==> src/rtl/tone_pkg.sv <==
// Shared definitions for the tone burst transmitter and its HearFreq receiver:
// command encodings, controller states and default half-periods at 100 MHz.
package tone_pkg;

  localparam logic [2:0] CMD_500 = 3'b001;
  localparam logic [2:0] CMD_1K  = 3'b010;
  localparam logic [2:0] CMD_1K5 = 3'b100;

  localparam int DEF_HALF_500 = 100_000;
  localparam int DEF_HALF_1K  = 50_000;
  localparam int DEF_HALF_1K5 = 33_333;

  typedef enum logic [1:0] {
    IDLE = 2'd0,
    TONE = 2'd1,
    GAP  = 2'd2
  } tone_state_t;

  function automatic int max3(input int a, input int b, input int c);
    int m;
    m = (a > b) ? a : b;
    return (m > c) ? m : c;
  endfunction

endpackage

==> src/rtl/tone_divider.sv <==
// Half-period counter and square-wave flop. Counts 1..half and toggles at half;
// clear starts a fresh high half, and dropping run parks the output low.
module tone_divider #(
  parameter int HW = 4
) (
  input  logic          clk,
  input  logic          rst_n,
  input  logic          clear,
  input  logic          run,
  input  logic [HW-1:0] half,
  output logic          tone,
  output logic          fall_pulse,
  output logic          rise_pulse
);

  logic [HW-1:0] cnt_q, cnt_d;
  logic          tone_q, tone_d;
  logic          at_half;

  // The pulses flag the edge the next clock would produce; they do not depend
  // on run, so the controller can use rise_pulse to veto the final rise.
  assign at_half    = (cnt_q == half);
  assign fall_pulse = at_half & tone_q;
  assign rise_pulse = at_half & ~tone_q;
  assign tone       = tone_q;

  always_comb begin
    cnt_d  = cnt_q;
    tone_d = tone_q;
    if (clear) begin
      cnt_d  = HW'(1);
      tone_d = 1'b1;
    end else if (!run) begin
      cnt_d  = HW'(1);
      tone_d = 1'b0;
    end else if (at_half) begin
      cnt_d  = HW'(1);
      tone_d = ~tone_q;
    end else begin
      cnt_d = cnt_q + HW'(1);
    end
  end

  always_ff @(posedge clk or negedge rst_n) begin
    if (!rst_n) begin
      cnt_q  <= HW'(1);
      tone_q <= 1'b0;
    end else begin
      cnt_q  <= cnt_d;
      tone_q <= tone_d;
    end
  end

endmodule

==> src/rtl/tone_burst_tx.sv <==
// Tone burst transmitter: accepts a one-hot tone command, plays BURST_PERIODS
// periods of the selected square wave, then holds a silent guard gap.
module tone_burst_tx
  import tone_pkg::*;
#(
  parameter int HALF_500      = DEF_HALF_500,
  parameter int HALF_1K       = DEF_HALF_1K,
  parameter int HALF_1K5      = DEF_HALF_1K5,
  parameter int BURST_PERIODS = 64,
  parameter int GAP_CYCLES    = 1_000_000
) (
  input  logic       clk,
  input  logic       rst_n,
  input  logic       enable,
  input  logic [2:0] command,
  input  logic       cmd_valid,
  output logic       cmd_ready,
  output logic       tone,
  output logic       busy,
  output logic       led,
  output logic       done,
  output logic       err
);

  localparam int HW = $clog2(max3(HALF_500, HALF_1K, HALF_1K5) + 1);
  localparam int PW = $clog2(BURST_PERIODS + 1);
  localparam int GW = $clog2(GAP_CYCLES + 1);

  tone_state_t   state_q, state_d;
  logic [HW-1:0] half_q, half_d;
  logic [PW-1:0] period_q, period_d;
  logic [GW-1:0] gap_q, gap_d;
  logic          done_q, done_d;
  logic          err_q, err_d;

  logic          handshake;
  logic          cmd_legal;
  logic [HW-1:0] cmd_half;
  logic          div_clear, div_run;
  logic          div_tone, fall_pulse, rise_pulse;
  logic          last_rise;

  assign cmd_ready = (state_q == IDLE) & enable;
  assign handshake = cmd_valid & cmd_ready;
  assign busy      = (state_q != IDLE);
  assign led       = busy;
  assign tone      = div_tone;
  assign done      = done_q;
  assign err       = err_q;

  always_comb begin
    cmd_legal = 1'b1;
    cmd_half  = HW'(HALF_500);
    case (command)
      CMD_500: cmd_half = HW'(HALF_500);
      CMD_1K:  cmd_half = HW'(HALF_1K);
      CMD_1K5: cmd_half = HW'(HALF_1K5);
      default: cmd_legal = 1'b0;
    endcase
  end

  // The burst ends at the rise that would start period BURST_PERIODS+1.
  assign last_rise = rise_pulse && (period_q == PW'(BURST_PERIODS));

  always_comb begin
    state_d   = state_q;
    half_d    = half_q;
    period_d  = period_q;
    gap_d     = gap_q;
    done_d    = 1'b0;
    err_d     = 1'b0;
    div_clear = 1'b0;
    div_run   = 1'b0;
    if (!enable) begin
      state_d = IDLE;
    end else begin
      unique case (state_q)
        IDLE: begin
          if (handshake) begin
            if (cmd_legal) begin
              half_d    = cmd_half;
              period_d  = '0;
              gap_d     = '0;
              div_clear = 1'b1;
              state_d   = TONE;
            end else begin
              err_d = 1'b1;
            end
          end
        end
        TONE: begin
          if (last_rise) begin
            gap_d   = GW'(1);
            state_d = GAP;
          end else begin
            div_run = 1'b1;
            if (fall_pulse) period_d = period_q + PW'(1);
          end
        end
        GAP: begin
          if (gap_q == GW'(GAP_CYCLES)) begin
            done_d  = 1'b1;
            state_d = IDLE;
          end else begin
            gap_d = gap_q + GW'(1);
          end
        end
        default: state_d = IDLE;
      endcase
    end
  end

  always_ff @(posedge clk or negedge rst_n) begin
    if (!rst_n) begin
      state_q  <= IDLE;
      half_q   <= HW'(HALF_500);
      period_q <= '0;
      gap_q    <= '0;
      done_q   <= 1'b0;
      err_q    <= 1'b0;
    end else begin
      state_q  <= state_d;
      half_q   <= half_d;
      period_q <= period_d;
      gap_q    <= gap_d;
      done_q   <= done_d;
      err_q    <= err_d;
    end
  end

  tone_divider #(
    .HW(HW)
  ) u_divider (
    .clk       (clk),
    .rst_n     (rst_n),
    .clear     (div_clear),
    .run       (div_run),
    .half      (half_q),
    .tone      (div_tone),
    .fall_pulse(fall_pulse),
    .rise_pulse(rise_pulse)
  );

endmodule
==> config.mk <==
export PLATFORM = asap7
export DESIGN_NAME = tone_burst_tx
export DESIGN_NICKNAME = d
export VERILOG_FILES = /design/src/rtl/tone_pkg.sv /design/src/rtl/tone_divider.sv /design/src/rtl/tone_burst_tx.sv
export SDC_FILE = /design/constraint.sdc
export NUM_CORES = 1
export LEC_CHECK = 0
export BUFFER_PORTS_ARGS = -buffer_cell BUFx2_ASAP7_75t_R
export CAP_MARGIN = 0
export CELL_PAD_IN_SITES_DETAIL_PLACEMENT = 2
export CELL_PAD_IN_SITES_GLOBAL_PLACEMENT = 2
export CORE_UTILIZATION = 46
export CORNER = BC
export DETAILED_ROUTE_END_ITERATION = 8
export PLACE_DENSITY_LB_ADDON = 0.1
export SYNTH_ARGS = -nofsm -noshare
export SYNTH_HDL_FRONTEND = slang
export SYNTH_SLANG_ARGS = --single-unit
==> constraint.sdc <==
# times in ps, capacitances in fF
create_clock -name clk -period 640 [get_ports clk]
set_clock_uncertainty 10 [all_clocks]
set_input_delay 128 -clock clk [delete_from_list [all_inputs] [get_ports clk]]
set_output_delay 128 -clock clk [all_outputs]
set_load 3 [all_outputs]
==> Word level (Yosys, flattened, before mapping) <==
Cells that the tools add are included.
{ "word_totals": {"out_inout_bits": 6, "word_cells": 83, "inputBits": 7, "reg_bits": 66} }
{ "op_classes": {"reduce_logical": 10, "bitwise": 5, "muxes": 38, "addsub": 3, "n_eq_ne": 19} }
{ "ops": {"columns": ["cell", "n"], "rows": [
  ["$mux 20", 4],
  ["$pmux 20 s3", 1],
  ["$mux 17", 3],
  ["$pmux 17 s2", 1],
  ["$mux 7", 4],
  ["$add 20x1->20 const B", 1],
  ["$eq 20x20->1 const B", 1],
  ["$mux 1", 18],
  ["$add 17x1->17 const B", 1],
  ["$eq 17x17->1", 1],
  ["$ne 3x3->1 const B", 5],
  ["$pmux 7 s2", 1],
  ["$ne 2x2->1 const B", 6],
  ["$reduce_and 6->1", 2],
  ["$mux 2", 5],
  ["$reduce_and 4->1", 2],
  ["$add 7x1->7 const B", 1],
  ["$eq 7x7->1 const B", 1],
  ["$pmux 2 s3", 1],
  ["$and 1x1->1", 4],
  ["$reduce_bool 2->1", 2],
  ["$eq 3x1->1 const B", 1],
  ["$eq 3x2->1 const B", 1],
  ["$eq 3x3->1 const B", 1],
  ["other kinds (7)", 7]
]} }

==> Depth between registers and ports, before layout <==
Gate-level depths: netlist of run 1.
{ "logic_depth": {"ltp_word": 8, "ltp_mapped": 10, "depth_no_buf": 6} }

==> Modules after synthesis <==
Synthesis of run 1 repeated with hierarchy kept, for this count alone.
{ "unflattened": {"cells_unflattened": 357, "area_unflattened_um2": 48.916} }
{ "by_module_without_submodules": {"columns": ["mod", "cells_per_inst", "n_inst", "area_per_inst_um2", "seq_area_each_um2"], "rows": [
  ["tone_burst_tx", 253, 1, 32.776, 13.647],
  ["tone_divider", 104, 1, 16.140, 6.823]
]} }

==> Least setup slack after synthesis of run 1 <==
No wires, ideal clock.
{ "synth_timing": {"path_type": "input-to-reg", "from": "in command[2]", "to": "reg period_q[6]", "setup_slack_ps": 326.2, "stages": 7, "path_buffers": 1, "setup_ps": 15.2, "arrival_time_ps": 288.6, "required_ps": 614.8, "cell_sequence": "BUFx2 INVx1 OR4x1 AO31x2 OR5x1 OR5x1 OAI21x1"} }
{ "synth_between": {"elab_chain_len": 5} }
{ "synth_lines": {"columns": ["item", "line_no", "source"], "rows": [
  ["start, declared", "tone_burst_tx.sv:15", "input logic [2:0] command,"],
  ["$eq 3x3->1, or another cell as far along", "tone_burst_tx.sv:54", "case (command)"],
  ["$reduce_or 3->1 (no source line) *", null, null],
  ["$mux 1 *", "tone_burst_tx.sv:54", null],
  ["$ne 2x2->1 (no source line) *", null, null],
  ["$reduce_and 6->1 (no source line) *", null, null],
  ["end signal, assigned", "tone_burst_tx.sv:124", "period_q <= period_d;"],
  ["end, declared", "tone_burst_tx.sv:31", "logic [PW-1:0] period_q, period_d;"]
]} }
Every way passes the cells marked *; elsewhere a longest branch is shown, timed or not.
A chain may end at the register's enable or synchronous reset.

==> Final worst setup path of run 1 <==
{ "layout_timing": {"from": "in enable", "to": "out cmd_ready"} }
{ "layout_between": {"elab_chain_len": 1} }
{ "layout_lines": {"columns": ["item", "line_no", "source"], "rows": [
  ["start, declared", "tone_burst_tx.sv:14", "input logic enable,"],
  ["$and 1x1->1", "tone_burst_tx.sv:43", "assign cmd_ready = (state_q == IDLE) & enable;"],
  ["end, declared", "tone_burst_tx.sv:17", "output logic cmd_ready,"]
]} }
No other way between the ends.

==> flow_summary.yaml, run 1 <==
outcome:
  outcome: "complete, no violations"
worst_setup_path:
  cp.depth: 3
  crit_slowest_cell: "AND3x1_ASAP7_75t_R"
  cells_on_worst_reg2reg_path: 6
  critPathRequiredTime_ps: 502
  worst_setup_path_startpoint: "enable"
  timing.reg2reg.setup_slack_ps: 350
  cp_cell_sequence: "BUFx2 > AND3x1 > BUFx2"
  cpLargestDelayFamily: "buffers and inverters"
  worstReg2RegEnd: "gap_q[9]"
  delay_of_the_slowest_cell_on_the_worst_path_ps: 25
  end_kind: "output port"
  worst_ep_arrival_time_ps: 191
  r2r_start: "gap_q[1]"
  path_max_fanout: 6
  worst-setup-path-type: "input pin to output port"
  setup.worst_path.start_class: "input pin"
  timing.critical_path.mode_cell: "BUFx2_ASAP7_75t_R"
  timing.critical_path.buf_inv: 2
  worst_setup_path_endpoint: "cmd_ready"
global_route:
  grt_first_pass_wirelength_microns: 1620
  grt_pass1_vias: 3258
  grt_usage: 0.0831
  grt_overflow: 0
  grt_start_max_net_pins: 55
finish:
  antenna-diode-count: 0
  mostFrequentLayoutCells: "54 x DFFASRHQNx1_ASAP7_75t_R, 54 x TIEHIx1_ASAP7_75t_R, 35 x INVx1_ASAP7_75t_R"
  area_delta_synth_final_pct: 9.57
  fin_nets: 402
  design_area_sq_um: 53.1
  post_route_cells_drive_above_1_share: 0.237
pwr:
  irDropWorstVdd_uv: 1660
  sequentialPowerShare: 0.455
  cell_internal_pwr_mw: 0.149
  total_leakage_power_nw: 24.5
  fin_total_pwr_mw: 0.262
  pwr_density_cell_nw_per_um2: 4930
  clock_power_share: 0.216
  comb_power_share: 0.329
  netSwitchingPower_mw: 0.112
  power_switching_share: 0.429
synth:
  netlist.top_cell.by_area: "DFFASRHQNx1_ASAP7_75t_R"
  mappedNetlistArea_sq_um: 48.4
  yosysWarningCount: 1
  proportion_of_synthesized_chip_area_in_sequential_cells: 0.423
  synthTopCellsByArea: "DFFASRHQNx1_ASAP7_75t_R 42%, NAND2x1_ASAP7_75t_R 5.6%, AND3x1_ASAP7_75t_R 4.7%"
  synth.top_cell.area_share: 0.423
  avgSynthCellArea_sq_um: 0.144
  netlist-cell-type-count: 35
  synth_cells: 337
  synth-seq-cells: 54
die:
  design.portCount: 13
  die_y_microns: 12.3
  core_area_sq_um: 102
  die-width_microns: 12.3
  std_cell_rows: 37
  initial_utilization: 0.475
  fp.dieArea_sq_um: 150
timing:
  final.min_clock_period_ps: 329
  final-max-slew-violation-count: 0
  max_freq_ghz: 3.04
  final-hold-violation-count: 0
  tightestPinTransition_ps: 189
  grt_setup_unrepaired: "no"
  fin_crit_sh: 0.514
  slew_headroom: 0.409
  finalSetupTns_ps: 0
  setup_violations: 0
clocking:
  postCtsSetupBuffers: 0
  cts_num_sinks: 54
  cts_tree: "built"
  clkSlewWorstSetupHoldPaths_ps: 36
  ctsRootBufferMaster: "BUFx2_ASAP7_75t_R"
  clk_path_buf_depth: 2
  cts.repair.resized: 0
  numCtsBuffers: 5
  htree_levels: 2
  clock_latency_ps: 45
  cts-hold-fix-buffers: 0
min_path:
  holdCritPathClass: "register to register"
routing:
  dr_total_vias: 3290
  wl_m2_microns: 399
  route.antenna.remaining_nets: 0
  via_density: 7.00
  starting_drt_drc_count: 47
  top_signal_layer_used: "M5"
  drtPass1Iterations: 3
  dr_wl_m3_microns: 514
  detail_route.wirelength_microns: 979
  dr_wl_m4_microns: 49
  detail_route.drc_violations: 0
  routedWlPerCell_microns: 2.08
placed_design:
  gp_routability_congestion: 0.518
  detailed_place_hpwl_microns: 719
  dpl_cell_area_sq_um: 52.5
  placement.io_buffers: 12
flow_run:
  max_cap_violations: 0
-- routing by layer --
metal  vias up  GRT usage
M5           0     0.0158
M6           0          0
M7           -          0
M2        1922      0.190
M4          17     0.0155
M3         109      0.181
M1        1242          -
-- synth_stat cells --
| cell type | instances |
|---|---|
| OR3x2_ASAP7_75t_R | 3 |
| NOR3x1_ASAP7_75t_R | 3 |
| INVx1_ASAP7_75t_R | 35 |
| OA31x2_ASAP7_75t_R | 5 |
| AND5x1_ASAP7_75t_R | 3 |
| OR4x1_ASAP7_75t_R | 11 |
| TIEHIx1_ASAP7_75t_R | 1 |
| AO21x1_ASAP7_75t_R | 9 |
| OR3x1_ASAP7_75t_R | 23 |
| OR3x4_ASAP7_75t_R | 2 |
| XOR2x2_ASAP7_75t_R | 6 |
| NAND2x1_ASAP7_75t_R | 31 |
| BUFx2_ASAP7_75t_R | 10 |
| AND4x1_ASAP7_75t_R | 5 |
| BUFx6f_ASAP7_75t_R | 4 |
| OA21x2_ASAP7_75t_R | 9 |
| OR4x2_ASAP7_75t_R | 1 |
| NOR2x1_ASAP7_75t_R | 10 |
| NAND3x1_ASAP7_75t_R | 1 |
| OR5x1_ASAP7_75t_R | 7 |
| OA211x2_ASAP7_75t_R | 9 |
| OAI22x1_ASAP7_75t_R | 4 |
| DFFASRHQNx1_ASAP7_75t_R | 54 |
| AND3x1_ASAP7_75t_R | 26 |
| AND2x4_ASAP7_75t_R | 1 |
| AND2x2_ASAP7_75t_R | 14 |
| OAI21x1_ASAP7_75t_R | 15 |
| AO31x2_ASAP7_75t_R | 6 |
| OR2x4_ASAP7_75t_R | 1 |
| AOI21x1_ASAP7_75t_R | 6 |
| AOI211x1_ASAP7_75t_R | 3 |
| OR2x2_ASAP7_75t_R | 16 |
| AO22x1_ASAP7_75t_R | 1 |
| AO221x1_ASAP7_75t_R | 1 |
| XNOR2x2_ASAP7_75t_R | 1 |
-- state kept, by name (all words and copies together) (netlist names) --
name,flops
gap_q,20
u_divider.cnt_q,17
period_q,7
half_q,5
state_q,2
done,1
err,1
u_divider.tone,1
-- metrics by stage --
step | hold WS [ps] | utilization | setup slack (ps) | instances
5_1_grt | 33.9 | 0.521 | 309 | 470
3_3_place_gp | 31.0 | 0.515 | 285 | 462
6_report | 32.4 | 0.521 | 311 | 470
2_1_floorplan | 29.2 | - | 326 | 390
4_1_cts | 32.3 | 0.521 | 311 | 470
3_5_place_dp | 31.7 | 0.515 | 283 | 462
-- power groups by stage --
stage	combinational [mW]	sequential [mW]	clock, mW
detailed placement	0.0860	0.121	0
floorplan	0.0803	0.114	0
finish	0.0861	0.119	0.0566
global placement	0.0848	0.121	0
CTS	0.0860	0.119	0.0579
global route	0.0906	0.121	0.0611
-- final cells by class --
cell class | count | area [sq um]
clock buffer | 6 | 0.437
inverter | 35 | 1.53
multi-input combinational | 233 | 25.1
timing repair buffer | 12 | 0.875
tie | 54 | 2.36
fill | 712 | 48.9
sequential | 54 | 20.5
tap | 74 | 2.16
clock inverter | 2 | 0.160
-- how the worst min path moves through the flow --
| stage | start | to | cells past startpoint |
|---|---|---|---|
| final | gap_q[14] | gap_q[14] | 1 |
| after global routing | gap_q[14] | gap_q[14] | 1 |
| after CTS | gap_q[14] | gap_q[14] | 1 |
| after detailed placement | gap_q[14] | gap_q[14] | 1 |
| after global placement | gap_q[14] | gap_q[14] | 1 |
| after floorplan | gap_q[14] | gap_q[14] | 1 |
-- cell families after synthesis --
| kind of cell | count (synthesis) | synth area share |
|---|---|---|
| compound gates | 68 | 0.187 |
| xor+xnor | 7 | 0.0232 |
| buf+inv | 49 | 0.0587 |
| flops | 54 | 0.423 |
| other cells | 1 | 0.000903 |
| simple gates | 158 | 0.307 |
No activity file was read; power rests on OpenSTA's default activity.
==> run 2: changes to the inputs <==
--- a/config.mk
+++ b/config.mk
@@ -9,7 +9,7 @@
 export CAP_MARGIN = 0
 export CELL_PAD_IN_SITES_DETAIL_PLACEMENT = 2
 export CELL_PAD_IN_SITES_GLOBAL_PLACEMENT = 2
-export CORE_UTILIZATION = 46
+export CORE_UTILIZATION = 43
 export CORNER = BC
 export DETAILED_ROUTE_END_ITERATION = 8
 export PLACE_DENSITY_LB_ADDON = 0.1
==> constraint.sdc (replaced) <==
# times in ps, capacitances in fF
create_clock -name clk -period 310 [get_ports clk]
set_clock_uncertainty 10 [all_clocks]
set_input_delay 62 -clock clk [delete_from_list [all_inputs] [get_ports clk]]
set_output_delay 62 -clock clk [all_outputs]
set_load 3 [all_outputs]
==> run 2 against run 1 <==
Total power up 110%; via count up 1.8%; critical path depth up 3; sequential power up 98%; clock power up 130%; setup slack worse by 280 ps; die area up 5.8%; non-clock buffer count up 8; design area up 1.7%; first-iteration DRC count up 26%; register-to-register slack worse by 320 ps; largest cell class unchanged.
==> flow_summary.yaml, run 2 (synthesis results as in run 1) <==
clocking:
  cts-hold-fix-buffers: 0
  cts.repair.resized: 0
  clkSlewWorstSetupHoldPaths_ps: 37
  cts_num_sinks: 54
  cts_tree: "built"
  htree_levels: 2
  ctsRootBufferMaster: "BUFx2_ASAP7_75t_R"
  postCtsSetupBuffers: 0
  clk_path_buf_depth: 2
  clock_latency_ps: 46
  numCtsBuffers: 5
worst_setup_path:
  end_kind: "register"
  critPathRequiredTime_ps: 332
  cells_on_worst_reg2reg_path: 6
  path_max_fanout: 6
  setup.worst_path.start_class: "register"
  worst_ep_arrival_time_ps: 302
  worst-setup-path-type: "register to register"
finish:
  final-instance-count-excl-fill: 482
  reg_top3: "gap_q (20), u_divider.cnt_q (17), period_q (7)"
  post_route_cells_drive_above_1_share: 0.252
  antenna-diode-count: 0
  top_register: "gap_q"
  mostFrequentLayoutCells: "54 x DFFASRHQNx1_ASAP7_75t_R, 54 x TIEHIx1_ASAP7_75t_R, 35 x INVx1_ASAP7_75t_R"
  area_delta_synth_final_pct: 11.4
  largest_register_ffs: 20
  finalCoreUtilization: 0.484
  fin_nets: 410
placed_design:
  detailed_place_hpwl_microns: 768
  gp_routability_congestion: 0.515
  post-place-cells: 474
  placement.io_buffers: 12
pwr:
  pwr_density_cell_nw_per_um2: 10400
  irDropWorstVdd_uv: 4330
  total_leakage_power_nw: 25.5
  fin_total_pwr_mw: 0.561
flow_run:
  max_cap_violations: 0
die:
  std_cell_rows: 39
  core_area_sq_um: 111
  design.portCount: 13
  die_y_microns: 12.6
  die-width_microns: 12.6
  initial_utilization: 0.435
  fp.dieArea_sq_um: 159
routing:
  via_density: 6.95
  drtPass1Iterations: 3
  route.antenna.remaining_nets: 0
  dr_total_vias: 3348
  detail_route.drc_violations: 0
  starting_drt_drc_count: 59
  routedWlPerCell_microns: 2.13
  detail_route.wirelength_microns: 1030
timing:
  grt_setup_unrepaired: "no"
  fin_crit_sh: 0.903
  max_freq_ghz: 3.57
  slew_headroom: 0.705
  finalHoldWorstSlack_ps: 11.0
  setup_violations: 0
  tightestPinTransition_ps: 94.5
  final.min_clock_period_ps: 280
  final-hold-violation-count: 0
  finalSetupTns_ps: 0
  final-max-slew-violation-count: 0
outcome:
  outcome: "complete, no violations"
global_route:
  grt_first_pass_wirelength_microns: 1660
  grt_usage: 0.0802
  grt_overflow: 0
  grt_start_max_net_pins: 32
  grt_pass1_vias: 3230
min_path:
  holdCritPathClass: "input pin to asynchronous set/reset pin"
-- run 2: worst max-delay path, stage by stage (launching register included) --
cell	delay (ps)
DFFASRHQNx1_ASAP7_75t_R	56
OR5x1_ASAP7_75t_R	49
OR5x1_ASAP7_75t_R	46
OR3x1_ASAP7_75t_R	31
OR4x1_ASAP7_75t_R	32
XOR2x2_ASAP7_75t_R	27
AND2x4_ASAP7_75t_R	13
-- run 2: layout make-up --
type	count	area, sq um
fill	736	57.5
multi-input combinational	233	25.1
sequential	54	20.5
tie	54	2.36
tap	78	2.27
timing repair buffer	20	1.57
inverter	35	1.53
clock buffer	6	0.539
clock inverter	2	0.146
-- run 2: report_power, final --
group	leakage, nW	switching [mW]	internal, mW
logic	19.5	0.114	0.0824
clock network	0.468	0.0882	0.0408
registers	5.54	0.0337	0.202
total	25.5	0.236	0.325
-- run 2: final timing paths --
check	from	end	slack, ps
max in group asynchronous	rst_n	gap_q[14]	194
worst min register to register	gap_q[14]	gap_q[14]	33
worst max-delay path	u_divider.cnt_q[1]	u_divider.cnt_q[16]	30
worst max register to register	u_divider.cnt_q[1]	u_divider.cnt_q[16]	30
min in group clk	cmd_valid	err	16
worst min-delay path	rst_n	err	11
-- run 2: stage by stage --
step                      cell area, sq um  setup slack, ps
final                                 54.0             29.9
after global routing                  54.0             23.7
after CTS                             54.0             30.5
after detailed placement              53.3             30.9
after global placement                53.3             32.4
after floorplan                       50.8             45.7
-- run 2: routing by layer --
metal / share of wire / wire (microns) / vias up / track usage
M1: - / - / 1258 / -
M2: 0.43 / 437 / 1962 / 0.191
M3: 0.52 / 536 / 110 / 0.170
M4: 0.037 / 38 / 18 / 0.0131
M5: 0.014 / 14 / 0 / 0.0158
M6: 0 / 0 / 0 / 0
M7: 0 / 0 / - / 0
==> run 3: changes to the inputs <==
--- a/config.mk
+++ b/config.mk
@@ -6,10 +6,10 @@
 export NUM_CORES = 1
 export LEC_CHECK = 0
 export BUFFER_PORTS_ARGS = -buffer_cell BUFx2_ASAP7_75t_R
-export CAP_MARGIN = 0
+export CAP_MARGIN = 15
 export CELL_PAD_IN_SITES_DETAIL_PLACEMENT = 2
 export CELL_PAD_IN_SITES_GLOBAL_PLACEMENT = 2
-export CORE_UTILIZATION = 43
+export CORE_UTILIZATION = 35
 export CORNER = BC
 export DETAILED_ROUTE_END_ITERATION = 8
 export PLACE_DENSITY_LB_ADDON = 0.1
==> run 3 against run 2 <==
Worst hold slack gained 5.1 ps; sequential power about the same; total power grew 4.1%; flip-flop and latch count did not move; combinational power barely moved; cell count up 1.7%; utilization down 8.4 points; via count down 1.4%; critical endpoint unchanged.
==> flow_summary.yaml, run 3 (synthesis results as in run 1) <==
die:
  die_y_microns: 13.8
  core_area_sq_um: 136
  fp.dieArea_sq_um: 189
  initial_utilization: 0.356
  std_cell_rows: 43
  die-width_microns: 13.8
  design.portCount: 13
worst_setup_path:
  path_max_fanout: 6
  setup.worst_path.start_class: "register"
  critPathRequiredTime_ps: 334
  worst_ep_arrival_time_ps: 299
  end_kind: "register"
  worst-setup-path-type: "register to register"
routing:
  via_density: 6.74
  drtPass1Iterations: 2
  dr_wl_m3_microns: 524
  dr_total_vias: 3302
  route.antenna.remaining_nets: 0
  starting_drt_drc_count: 64
  routedWlPerCell_microns: 2.08
  detail_route.wirelength_microns: 1020
  dr_wl_m4_microns: 35
  wl_m2_microns: 438
  detail_route.drc_violations: 0
global_route:
  grt_overflow: 0
  grt_first_pass_wirelength_microns: 1670
  grt_usage: 0.0687
  grt_pass1_vias: 3255
  grt_start_max_net_pins: 40
pwr:
  fin_total_pwr_mw: 0.585
  cell_internal_pwr_mw: 0.344
  pwr_density_cell_nw_per_um2: 10700
  irDropWorstVdd_uv: 4130
  power_switching_share: 0.411
  total_leakage_power_nw: 25.7
  sequentialPowerShare: 0.402
  comb_power_share: 0.341
  clock_power_share: 0.257
  netSwitchingPower_mw: 0.241
placed_design:
  placement.io_buffers: 12
  placement.setup.worst_slack_ps: 38.5
  gp_routability_congestion: 0.519
  detailed_place_hpwl_microns: 740
clocking:
  cts_num_sinks: 54
  cts_tree: "built"
  ctsRootBufferMaster: "BUFx4_ASAP7_75t_R"
  numCtsBuffers: 5
  cts.repair.resized: 0
  htree_levels: 2
  clock_latency_ps: 46
  clk_path_buf_depth: 2
  postCtsSetupBuffers: 0
  clkSlewWorstSetupHoldPaths_ps: 23
  cts-hold-fix-buffers: 0
outcome:
  outcome: "complete, no violations"
finish:
  final.fill_count: 833
  top_register: "gap_q"
  fin_nets: 410
  reg_top3: "gap_q (20), u_divider.cnt_q (17), period_q (7)"
  largest_register_ffs: 20
  antenna-diode-count: 0
  multi_input_logic_area_sq_um: 25.1
  post_route_cells_drive_above_1_share: 0.252
  area_delta_synth_final_pct: 12.3
  seq_area_sq_um: 20.5
  mostFrequentLayoutCells: "54 x DFFASRHQNx1_ASAP7_75t_R, 54 x TIEHIx1_ASAP7_75t_R, 35 x INVx1_ASAP7_75t_R"
timing:
  finalSetupTns_ps: 0
  final-max-slew-violation-count: 0
  layout_setup_ws_ps: 34.6
  setup_violations: 0
  max_freq_ghz: 3.63
  final.min_clock_period_ps: 275
  slew_headroom: 0.558
  grt_setup_unrepaired: "no"
  final-hold-violation-count: 0
  tightestPinTransition_ps: 141
  fin_crit_sh: 0.888
flow_run:
  max_cap_violations: 0
min_path:
  holdCritPathClass: "input pin to register"
[run 3: cell count changes in the layout (fill, tap and decap cells not counted)]
cell               before  now
INVx4_ASAP7_75t_R       0    1
INVx3_ASAP7_75t_R       2    0
BUFx4_ASAP7_75t_R       0    5
INVx5_ASAP7_75t_R       0    1
BUFx2_ASAP7_75t_R      17   12
[run 3: path summary, 6_finish.rpt]
path / startpoint / endpoint / slack, ps / cells after the start
setup / recovery: u_divider.cnt_q[1] / u_divider.cnt_q[16] / 35 / 6
hold / removal: cmd_valid / err / 16 / 2
setup reg to reg: u_divider.cnt_q[1] / u_divider.cnt_q[16] / 35 / 6
hold reg to reg: gap_q[14] / gap_q[14] / 32 / 1
max in group asynchronous: rst_n / gap_q[6] / 191 / 2
min in group asynchronous: rst_n / err / 26 / 1
[run 3: metrics by stage]
step | hold WS [ps] | area, sq um | util | cells
after global routing | 13.2 | 54.4 | 0.400 | 490
after floorplan | 26.2 | 50.8 | - | 390
after global placement | 30.7 | 53.5 | 0.394 | 482
final | 16.1 | 54.4 | 0.400 | 490
after CTS | 14.8 | 54.4 | 0.400 | 490
after detailed placement | 31.5 | 53.5 | 0.394 | 482
[run 3: layer usage]
metal / up-vias / share of wire / track usage
M7: - / 0 / 0
M1: 1258 / - / -
M6: 0 / 0 / 0
M2: 1946 / 0.43 / 0.154
M5: 0 / 0.018 / 0.0160
M3: 81 / 0.52 / 0.145
M4: 17 / 0.034 / 0.0178
[run 3: power groups by stage]
stage / clock, mW / sequential, mW / combinational (mW)
final: 0.150 / 0.235 / 0.200
after detailed placement: 0 / 0.241 / 0.201
after global routing: 0.163 / 0.237 / 0.209
after CTS: 0.156 / 0.235 / 0.201
after floorplan: 0 / 0.235 / 0.166
after global placement: 0 / 0.240 / 0.199
[run 3: layout make-up]
type	instances	area share
tap	86	0.0461
tie	54	0.0434
inverter	35	0.0281
clock inverter	2	0.00348
multi-input combinational	233	0.461
sequential	54	0.376
clock buffer	6	0.0126
timing repair buffer	20	0.0289
[run 3: worst max-delay path, stage by stage, from the launching register on]
cell                     delay, ps
DFFASRHQNx1_ASAP7_75t_R         53
OR5x1_ASAP7_75t_R               49
OR5x1_ASAP7_75t_R               45
OR3x1_ASAP7_75t_R               31
OR4x1_ASAP7_75t_R               32
XOR2x2_ASAP7_75t_R              27
AND2x4_ASAP7_75t_R              13
